<file path="config.mk">
export PLATFORM = ihp-sg13g2
export DESIGN_NAME = oka_overlap_accum
export DESIGN_NICKNAME = d
export VERILOG_FILES = /design/src/rtl/oka_pkg.sv /design/src/rtl/oka_combine_core.sv /design/src/rtl/oka_overlap_accum.sv
export SDC_FILE = /design/constraint.sdc
export NUM_CORES = 1
export LEC_CHECK = 0
export BUFFER_PORTS_ARGS = -buffer_cell sg13g2_buf_2
export CAP_MARGIN = 25
export CORE_ASPECT_RATIO = 1.4
export CORE_MARGIN = 17
export CORE_UTILIZATION = 45
export CTS_CLUSTER_SIZE = 5
export DETAILED_ROUTE_END_ITERATION = 12
export HOLD_SLACK_MARGIN = 0.02
export PLACE_DENSITY = 0.7
export SETUP_SLACK_MARGIN = 0.15
export SLEW_MARGIN = 20
export SYNTH_ARGS = -nofsm -noshare
export SYNTH_HDL_FRONTEND = slang
export SYNTH_HIERARCHICAL = 1
export SYNTH_SLANG_ARGS = --single-unit
</file>
<file path="constraint.sdc">
create_clock -name clk -period 1.04 [get_ports clk]
set_input_delay 0.104 -clock clk [delete_from_list [all_inputs] [get_ports clk]]
set_output_delay 0.104 -clock clk [all_outputs]
set_load 0.02 [all_outputs]
</file>
<file path="src/rtl/oka_pkg.sv">
// Shared types and helpers for the GF(2) Karatsuba recombination stage.
// The spread helper works on a fixed maximum width; callers zero-extend and truncate.
package oka_pkg;

  typedef enum logic {
    OKA_OVERLAP = 1'b0,
    OKA_CLASSIC = 1'b1
  } oka_mode_e;

  // Largest operand width the spread helper covers.
  localparam int OKA_MAX_N = 512;

  // Places x[i] at bit 2i, leaving every odd bit zero.
  function automatic logic [2*OKA_MAX_N-1:0] oka_spread(input logic [OKA_MAX_N-1:0] x);
    logic [2*OKA_MAX_N-1:0] y;
    y = '0;
    for (int i = 0; i < OKA_MAX_N; i++) begin
      y[2*i] = x[i];
    end
    return y;
  endfunction

endpackage

</file>
<file path="src/rtl/oka_combine_core.sv">
// Combinational recombination of four partial products into one 2N-1 bit product.
// Zero latency; no flow control of its own.
module oka_combine_core
  import oka_pkg::*;
#(
  parameter int N = 64
) (
  input  logic [N-2:0]   p1,
  input  logic [N-2:0]   p2,
  input  logic [N-2:0]   p3,
  input  logic [N-2:0]   p4,
  input  oka_mode_e      mode,
  output logic [2*N-2:0] c
);

  localparam int W = 2*N - 1;
  localparam int M = OKA_MAX_N;

  logic [M-1:0]   x1, x23, x4;
  logic [2*M-1:0] s1, s23, s4;
  logic [W-1:0]   ovl, cls, l_w, m_w, h_w;
  logic           unused_hi;

  assign x1  = {{(M-N+1){1'b0}}, p1};
  assign x23 = {{(M-N+1){1'b0}}, p2 ^ p3};
  assign x4  = {{(M-N+1){1'b0}}, p4};

  assign s1  = oka_spread(x1);
  assign s23 = oka_spread(x23);
  assign s4  = oka_spread(x4);

  // Even bits carry p1 and the shifted p4, odd bits carry p2^p3.
  assign ovl = s1[W-1:0] ^ {s23[W-2:0], 1'b0} ^ {s4[W-3:0], 2'b00};

  // Classic: p1=L, p2=M, p4=H; p3 takes no part.
  assign l_w = {{N{1'b0}}, p1};
  assign m_w = {{N{1'b0}}, p1 ^ p2 ^ p4} << (N/2);
  assign h_w = {{N{1'b0}}, p4} << N;
  assign cls = l_w ^ m_w ^ h_w;

  assign c = (mode == OKA_CLASSIC) ? cls : ovl;

  // High spread bits are always zero for in-range inputs.
  assign unused_hi = ^{s1[2*M-1:W], s23[2*M-1:W-1], s4[2*M-1:W-2]};

endmodule

</file>
<file path="src/rtl/oka_overlap_accum.sv">
// Two-stage recombine + XOR-accumulate; last beat accepted at edge t is out_valid after t+1.
// Only a pending last beat facing a blocked output stalls; in_ready = !v1 | !stall2.
module oka_overlap_accum
  import oka_pkg::*;
#(
  parameter int N      = 64,
  parameter int BEAT_W = 8
) (
  input  logic              clk,
  input  logic              rst_n,
  input  logic              in_valid,
  output logic              in_ready,
  input  logic              in_mode,
  input  logic              in_last,
  input  logic [N-2:0]      p1,
  input  logic [N-2:0]      p2,
  input  logic [N-2:0]      p3,
  input  logic [N-2:0]      p4,
  output logic              out_valid,
  input  logic              out_ready,
  output logic [2*N-2:0]    out_data,
  output logic [BEAT_W-1:0] out_beats
);

  localparam int W = 2*N - 1;

  oka_mode_e         mode;
  logic [W-1:0]      c, c_q, acc, r;
  logic              v1, last_q, open;
  logic [BEAT_W-1:0] beats, base, cnt;
  logic              stall2, adv;

  assign mode = oka_mode_e'(in_mode);

  oka_combine_core #(.N(N)) u_core (
    .p1   (p1),
    .p2   (p2),
    .p3   (p3),
    .p4   (p4),
    .mode (mode),
    .c    (c)
  );

  assign stall2   = last_q & out_valid & ~out_ready;
  assign in_ready = ~v1 | ~stall2;
  assign adv      = v1 & ~stall2;

  assign r    = (open ? acc : '0) ^ c_q;
  assign base = open ? beats : '0;
  assign cnt  = (&base) ? base : base + 1'b1;

  // S1: combined beat register
  always_ff @(posedge clk or negedge rst_n) begin
    if (!rst_n) begin
      v1     <= 1'b0;
      c_q    <= '0;
      last_q <= 1'b0;
    end else if (in_ready) begin
      v1 <= in_valid;
      if (in_valid) begin
        c_q    <= c;
        last_q <= in_last;
      end
    end
  end

  // S2: accumulator and output register
  always_ff @(posedge clk or negedge rst_n) begin
    if (!rst_n) begin
      acc       <= '0;
      beats     <= '0;
      open      <= 1'b0;
      out_valid <= 1'b0;
      out_data  <= '0;
      out_beats <= '0;
    end else begin
      if (adv && last_q) begin
        out_data  <= r;
        out_beats <= cnt;
        out_valid <= 1'b1;
        open      <= 1'b0;
        acc       <= '0;
      end else begin
        if (adv) begin
          acc   <= r;
          beats <= cnt;
          open  <= 1'b1;
        end
        if (out_valid && out_ready) begin
          out_valid <= 1'b0;
        end
      end
    end
  end

endmodule

</file>
==> impl_metrics.json, run 1 <==
{
  "metal2_usage_pct": 31.4,
  "critPathLaunchType": "flop",
  "root_buffer": "buf_16",
  "routedWlPerCell_um": 37.7,
  "diodes": 0,
  "yosys_warnings": 4,
  "holdPathStages": 3,
  "place_inst": 2994,
  "synth_cells": 2301,
  "endpoint_kind": "flop",
  "io_pins": 395,
  "rrSetupSlack_ns": -0.04,
  "drv_cap": 0,
  "final-hold-violation-count": 0,
  "taps": 0,
  "gr-total-overflow": 0,
  "synth_top_cell_area_share_pct": 49.4,
  "busiest_layer": "Metal2",
  "p_sw_mw": 15.6,
  "status": "complete, but fails checks",
  "finalSetupViolations": 89,
  "final_cell_area_um2": 58100,
  "dr_total_vias": 20492,
  "gr-usage-metal4_pct": 0.827,
  "stdcell_count": 3193,
  "r2r_end": "out_data[109]$_DFFE_PN0P_",
  "clk_latency_ns": 0.33,
  "synth_cell_types": 29,
  "ir_drop_v": 0.0232,
  "cts_buffer_depth": 3,
  "dr.pass1.iters": 5,
  "drive_gt1_share_pct": 32.7,
  "critPathKind": "flop to flop",
  "globalplace.congestion": 0.634,
  "drc": 0,
  "seq_area_frac_synth_pct": 49.4,
  "numClockSinks": 401,
  "worstPathRequired_ns": 1.24,
  "wl_um": 120000,
  "drv_fanout": 1,
  "drv_slew": 0,
  "grt_max_degree": 17,
  "worstHoldStart": "p2[31]",
  "cts_buffers": 98,
  "portBuffers": 394,
  "rsz0062_at_grt": "yes",
  "hold_class": "input pin to flop",
  "drtAntennaViolNets": 0,
  "drt_iter0_drc": 1604,
  "area_growth_pct": 46.1,
  "synth_most_common_cell": "nand2_1",
  "place_hpwl_um": 92300,
  "path_clk_slew_ns": 0.02,
  "grt_pass1_vias": 20455,
  "hold_slack_ns": 0.0933,
  "initial_core_util_pct": 45.6,
  "synth_top_area_cell": "dfrbpq_1",
  "p_seq_share_pct": 44.6,
  "synth_area_leaders": "dfrbpq_1 (49%), xor2_1 (10%), nand2_1 (8.3%), o21ai_1 (7.6%), mux2_1 (5.9%)",
  "dieWidth_um": 285,
  "crit_path_max_fanout": 8,
  "final-seq-area_um2": 19700,
  "leakagePower_nw": 2490,
  "period_needed_ns": 1.08,
  "avgViaCountPerCell": 6.42,
  "swShare_pct": 24.2,
  "fp.coreArea_um2": 87100,
  "cts_max_level": 4,
  "avgSynthCellArea_um2": 17.3,
  "reg2reg_depth": 10,
  "nets": 3428,
  "design_power_total_mw": 64.6,
  "yosys_register_bits": 401,
  "use_metal3_pct": 23.1,
  "worst_slew_pin_slew_ns": 0.286,
  "skew_ns": 0.00879,
  "track_usage_pct": 13.7,
  "fin_crit_sh_pct": 104,
  "timing.rr.start": "out_valid$_DFFE_PN0P_",
  "multi_input_area_um2": 18900,
  "grt_antenna_before_repair": 0,
  "slew_headroom_pct": 88.6,
  "num_rows": 92,
  "violations": "max-fanout violations, negative setup slack",
  "yosys-top-cells-count": "nand2_1 (455), dfrbpq_1 (401), o21ai_1 (331)",
  "fin_ws_ns": -0.0409,
  "syn_area_um2": 39700,
  "synth_nets": 2559,
  "p_clk_share_pct": 34.1,
  "fillCellCount": 3735,
  "p_per_area_nw_per_um2": 1110,
  "crit_arrival_ns": 1.28,
  "grt_pass1_wl_um": 168000,
  "synthFlopType": "dfrbpq_1",
  "place_area_um2": 47100,
  "max_freq_mhz": 925,
  "die_h_um": 386,
  "min_to": "c_q[63]$_DFFE_PN0P_",
  "p_int_mw": 48.9,
  "p_comb_share_pct": 21.3,
  "tritoncts": "done",
  "die_area_um2": 110000
}
==> sequential cells by signal, summed over array words and instances (netlist names) <==
name       cells
v1             1
out_data     127
out_valid      1
c_q          127
last_q         1
out_beats      8
beats          8
open           1
acc          127
==> power groups by stage <==
stage               clock (mW)  sequential (mW)  combinational (mW)
floorplan                    0             28.9                5.11
global placement             0             28.5                11.2
detailed placement           0             28.6                11.5
CTS                       21.9             28.7                13.2
global route              22.6             29.1                14.7
finish                    22.0             28.8                13.8
==> stage by stage <==
step | setup WS (ns) | util, % | TNS [ns]
finish | -0.0409 | 66.7 | -1.15
global route | -0.118 | 66.7 | -15.88
CTS | -0.0510 | 65.5 | -1.44
detailed placement | -0.279 | 54.1 | -17.08
global placement | -0.0764 | 54.1 | -6.55
floorplan | 0.0480 | - | 0
==> kinds of logic (layout without fill, tap and decap cells) <==
logic type / count (synthesis) / count (layout) / synth area share, %
simple gates: 803 / 803 / 15.5
compound gates: 409 / 409 / 9.39
mux: 129 / 129 / 5.89
buf+inv: 147 / 1039 / 4.79
xor+xnor: 412 / 412 / 15.0
flops: 401 / 401 / 49.4
==> metal layers <==
metal | wire (um) | share of wire, %
Metal3 | 55700 | 46
Metal4 | 6540 | 5.4
Metal2 | 57200 | 48
Metal5 | 733 | 0.61
==> cell usage in the layout, fill, tap and decap left out, drive strengths merged <==
cell type,n
dfrbpq,401
and3,3
nand4,1
inv,6
mux2,129
nor2,191
xor2,275
buf,1029
nor2b,5
a21o,2
nand2,456
o21ai,331
a22oi,1
nor3,8
nand3,131
a21oi,75
nor4,1
or2,2
dlygate4sd3,4
nand2b,4
xnor2,137
nand3b,1
==> how the worst max path moves through the flow <==
| stage | start | endpoint | slack (ns) | cells past startpoint |
|---|---|---|---|---|
| 5_1_grt | last_q$_DFFE_PN0P_ | last_q$_DFFE_PN0P_ | -0.12 | 10 |
| 6_report | out_valid$_DFFE_PN0P_ | out_data[109]$_DFFE_PN0P_ | -0.04 | 10 |
| 4_1_cts | last_q$_DFFE_PN0P_ | acc[49]$_DFFE_PN0P_ | -0.05 | 9 |
| 3_5_place_dp | out_ready | acc[58]$_DFFE_PN0P_ | -0.28 | 9 |
| 3_3_place_gp | out_ready | c_q[60]$_DFFE_PN0P_ | -0.08 | 7 |
| 2_1_floorplan | out_valid$_DFFE_PN0P_ | c_q[0]$_DFFE_PN0P_ | 0.05 | 7 |
==> what timing repair did <==
item                       4_1_cts  5_1_grt
resized for setup              416      113
pin swaps                      207       92
hold buffers                     4        0
setup buffers                   50       22
setup endpoints to repair      399      402
hold endpoints to repair         4        0
==> worst max-delay path: stages, from the launching register on <==
cell	delay, ns
dfrbpq_2	0.18
nand2b_2	0.06
buf_2	0.09
nand2b_2	0.05
buf_8	0.10
buf_16	0.09
buf_16	0.08
buf_16	0.07
buf_1	0.08
nand2_1	0.08
o21ai_1	0.06
==> layout make-up <==
type                            instances  area share, %
Inverter                                5         0.0500
Multi-Input combinational cell       1753           32.6
Clock buffer                          122           8.97
Timing Repair Buffer                  911           24.6
Sequential cell                       401           33.9
Clock inverter                          1        0.00937
(Power assumes the default switching activity.)
==> run 2, diff against run 1 <==
--- a/config.mk
+++ b/config.mk
@@ -14,7 +14,6 @@
 export DETAILED_ROUTE_END_ITERATION = 12
 export HOLD_SLACK_MARGIN = 0.02
 export PLACE_DENSITY = 0.7
-export SETUP_SLACK_MARGIN = 0.15
 export SLEW_MARGIN = 20
 export SYNTH_ARGS = -nofsm -noshare
 export SYNTH_HDL_FRONTEND = slang
==> run 2 against run 1 <==
The run still ends with max-fanout violations, negative setup slack unresolved. Global-route usage shrank 0.44 points. Clock power hardly changed. Register-to-register slack lost 0.04 ns. Combinational power shrank 5%. Critical path type unchanged. Highest routed layer unchanged. Sequential cell count unchanged. Clock-buffer cell count down 4. Setup slack worse by 0.038 ns. Final cell count fell by 2.3%. Sequential power about the same. Power decreased by 1.5%. Non-clock buffer count decreased by 68.
==> impl_metrics.json, run 2 (synthesis results as in run 1) <==
{
  "status": "complete, but fails checks",
  "violations": "max-fanout violations, negative setup slack",
  "critPathLaunchType": "flop",
  "fin_ws_ns": -0.0793,
  "fp.coreArea_um2": 87100,
  "multi_input_area_um2": 18500,
  "slew_headroom_pct": 87.7,
  "portBuffers": 394,
  "tns_ns": -7.15,
  "clk_latency_ns": 0.33,
  "fin_crit_sh_pct": 108,
  "drv_slew": 0,
  "io_pins": 395,
  "gr-total-overflow": 0,
  "taps": 0,
  "crit_arrival_ns": 1.31,
  "holdPathStages": 4,
  "period_needed_ns": 1.12,
  "place_inst": 2948,
  "drv_cap": 0,
  "dr_total_vias": 19836,
  "worstPathRequired_ns": 1.23,
  "grt_pass1_vias": 19976,
  "routedWlPerCell_um": 37.4,
  "crit_path_max_fanout": 8,
  "drc": 0,
  "skew_ns": 0.0163,
  "biggestRegsByFlops": "acc: 127 flops, c_q: 127 flops, out_data: 127 flops",
  "final-seq-area_um2": 19700,
  "rsz0062_at_grt": "yes",
  "leakagePower_nw": 2570,
  "grt_max_degree": 17,
  "grt_pass1_wl_um": 162000,
  "place_area_um2": 46600,
  "area_growth_pct": 40.3,
  "drt_iter0_drc": 1393,
  "grt_antenna_before_repair": 0,
  "root_buffer": "buf_16",
  "cts_buffer_depth": 3,
  "final_cell_mix": "buf_2 (458), nand2_1 (398), dfrbpq_1 (395)",
  "finalSetupViolations": 261,
  "hold_slack_ns": 0.0968,
  "globalplace.congestion": 0.645,
  "drive_gt1_share_pct": 27.9,
  "avgViaCountPerCell": 6.36,
  "final_cell_area_um2": 55700,
  "max_freq_mhz": 893,
  "p_per_area_nw_per_um2": 1140,
  "num_rows": 92,
  "final-hold-violation-count": 0,
  "die_h_um": 386,
  "drtAntennaViolNets": 0,
  "worst_slew_pin_slew_ns": 0.308,
  "place_hpwl_um": 91600,
  "cts_buffers": 98,
  "dr.pass1.iters": 4,
  "endpoint_kind": "flop",
  "fillCellCount": 3915,
  "numClockSinks": 401,
  "place_ws_ns": -0.244,
  "drv_fanout": 1,
  "utilization_pct": 64.0,
  "ir_drop_v": 0.0982,
  "track_usage_pct": 13.2,
  "design_power_total_mw": 63.6,
  "nets": 3360,
  "wl_um": 117000,
  "diodes": 0,
  "reg2reg_depth": 8,
  "path_clk_slew_ns": 0.02,
  "stdcell_count": 3121,
  "die_area_um2": 110000,
  "dieWidth_um": 285,
  "critPathKind": "flop to flop",
  "hold_class": "input pin to flop",
  "initial_core_util_pct": 45.6,
  "mostFrequentLayoutCell": "buf_2",
  "tritoncts": "done",
  "cts_max_level": 4
}
-- run 2: cell count changes in the layout (fill, tap and decap cells not counted), moves of 4 or more --
cell	previous run	this run
a21oi_2	6	2
buf_1	185	173
nor3_1	1	7
nor3_2	7	1
nor2_1	103	175
nand2_2	84	58
buf_8	114	95
buf_2	476	458
buf_4	15	19
nor2_2	88	16
buf_16	239	211
a21oi_1	69	73
nand2_1	372	398
-- run 2: per-layer routing --
layer	track usage (%)	routed length [um]
Metal2	29.7	55000
Metal3	23.1	56200
Metal4	0.646	5230
Metal5	0.0251	335
-- run 2: worst paths after layout --
| check | start | slack (ns) | endpoint |
|---|---|---|---|
| setup / recovery | last_q$_DFFE_PN0P_ | -0.08 | out_data[83]$_DFFE_PN0P_ |
| hold reg to reg | out_data[87]$_DFFE_PN0P_ | 0.28 | out_data[87]$_DFFE_PN0P_ |
| max in group asynchronous | rst_n | 0.28 | c_q[61]$_DFFE_PN0P_ |
| min in group asynchronous | rst_n | 0.14 | out_data[106]$_DFFE_PN0P_ |
| setup reg to reg | last_q$_DFFE_PN0P_ | -0.08 | out_data[83]$_DFFE_PN0P_ |
| hold / removal | p1[27] | 0.1 | c_q[27]$_DFFE_PN0P_ |
-- run 2: area by class of cell --
cell class                 count  area share (%)
clock inverter                 1         0.00976
inverter                       5          0.0488
multi-input combinational   1753            33.2
clock buffer                 118            9.29
timing repair buffer         843            22.2
sequential                   401            35.3
-- run 2: worst max-delay path, cell delays in order (launching register included) --
cell,delay (ns)
dfrbpq_2,0.20
nand2_2,0.06
buf_1,0.08
nand2b_2,0.17
buf_16,0.13
buf_16,0.09
buf_16,0.07
buf_16,0.07
o21ai_1,0.09
-- run 2: repair_timing --
action                                  4_1_cts  5_1_grt
hold endpoints to repair                      5        0
resized for setup                           130      191
endpoints found under the setup margin      191      384
pin swaps                                   106      138
setup buffers                                20       32
hold buffers                                  5        0
-- run 2: report_power, final --
part | total (mW) | switching [mW] | internal [mW]
registers | 28.6 | 2.26 | 26.3
logic | 13.1 | 7.06 | 6.05
clock network | 21.9 | 6.07 | 15.8
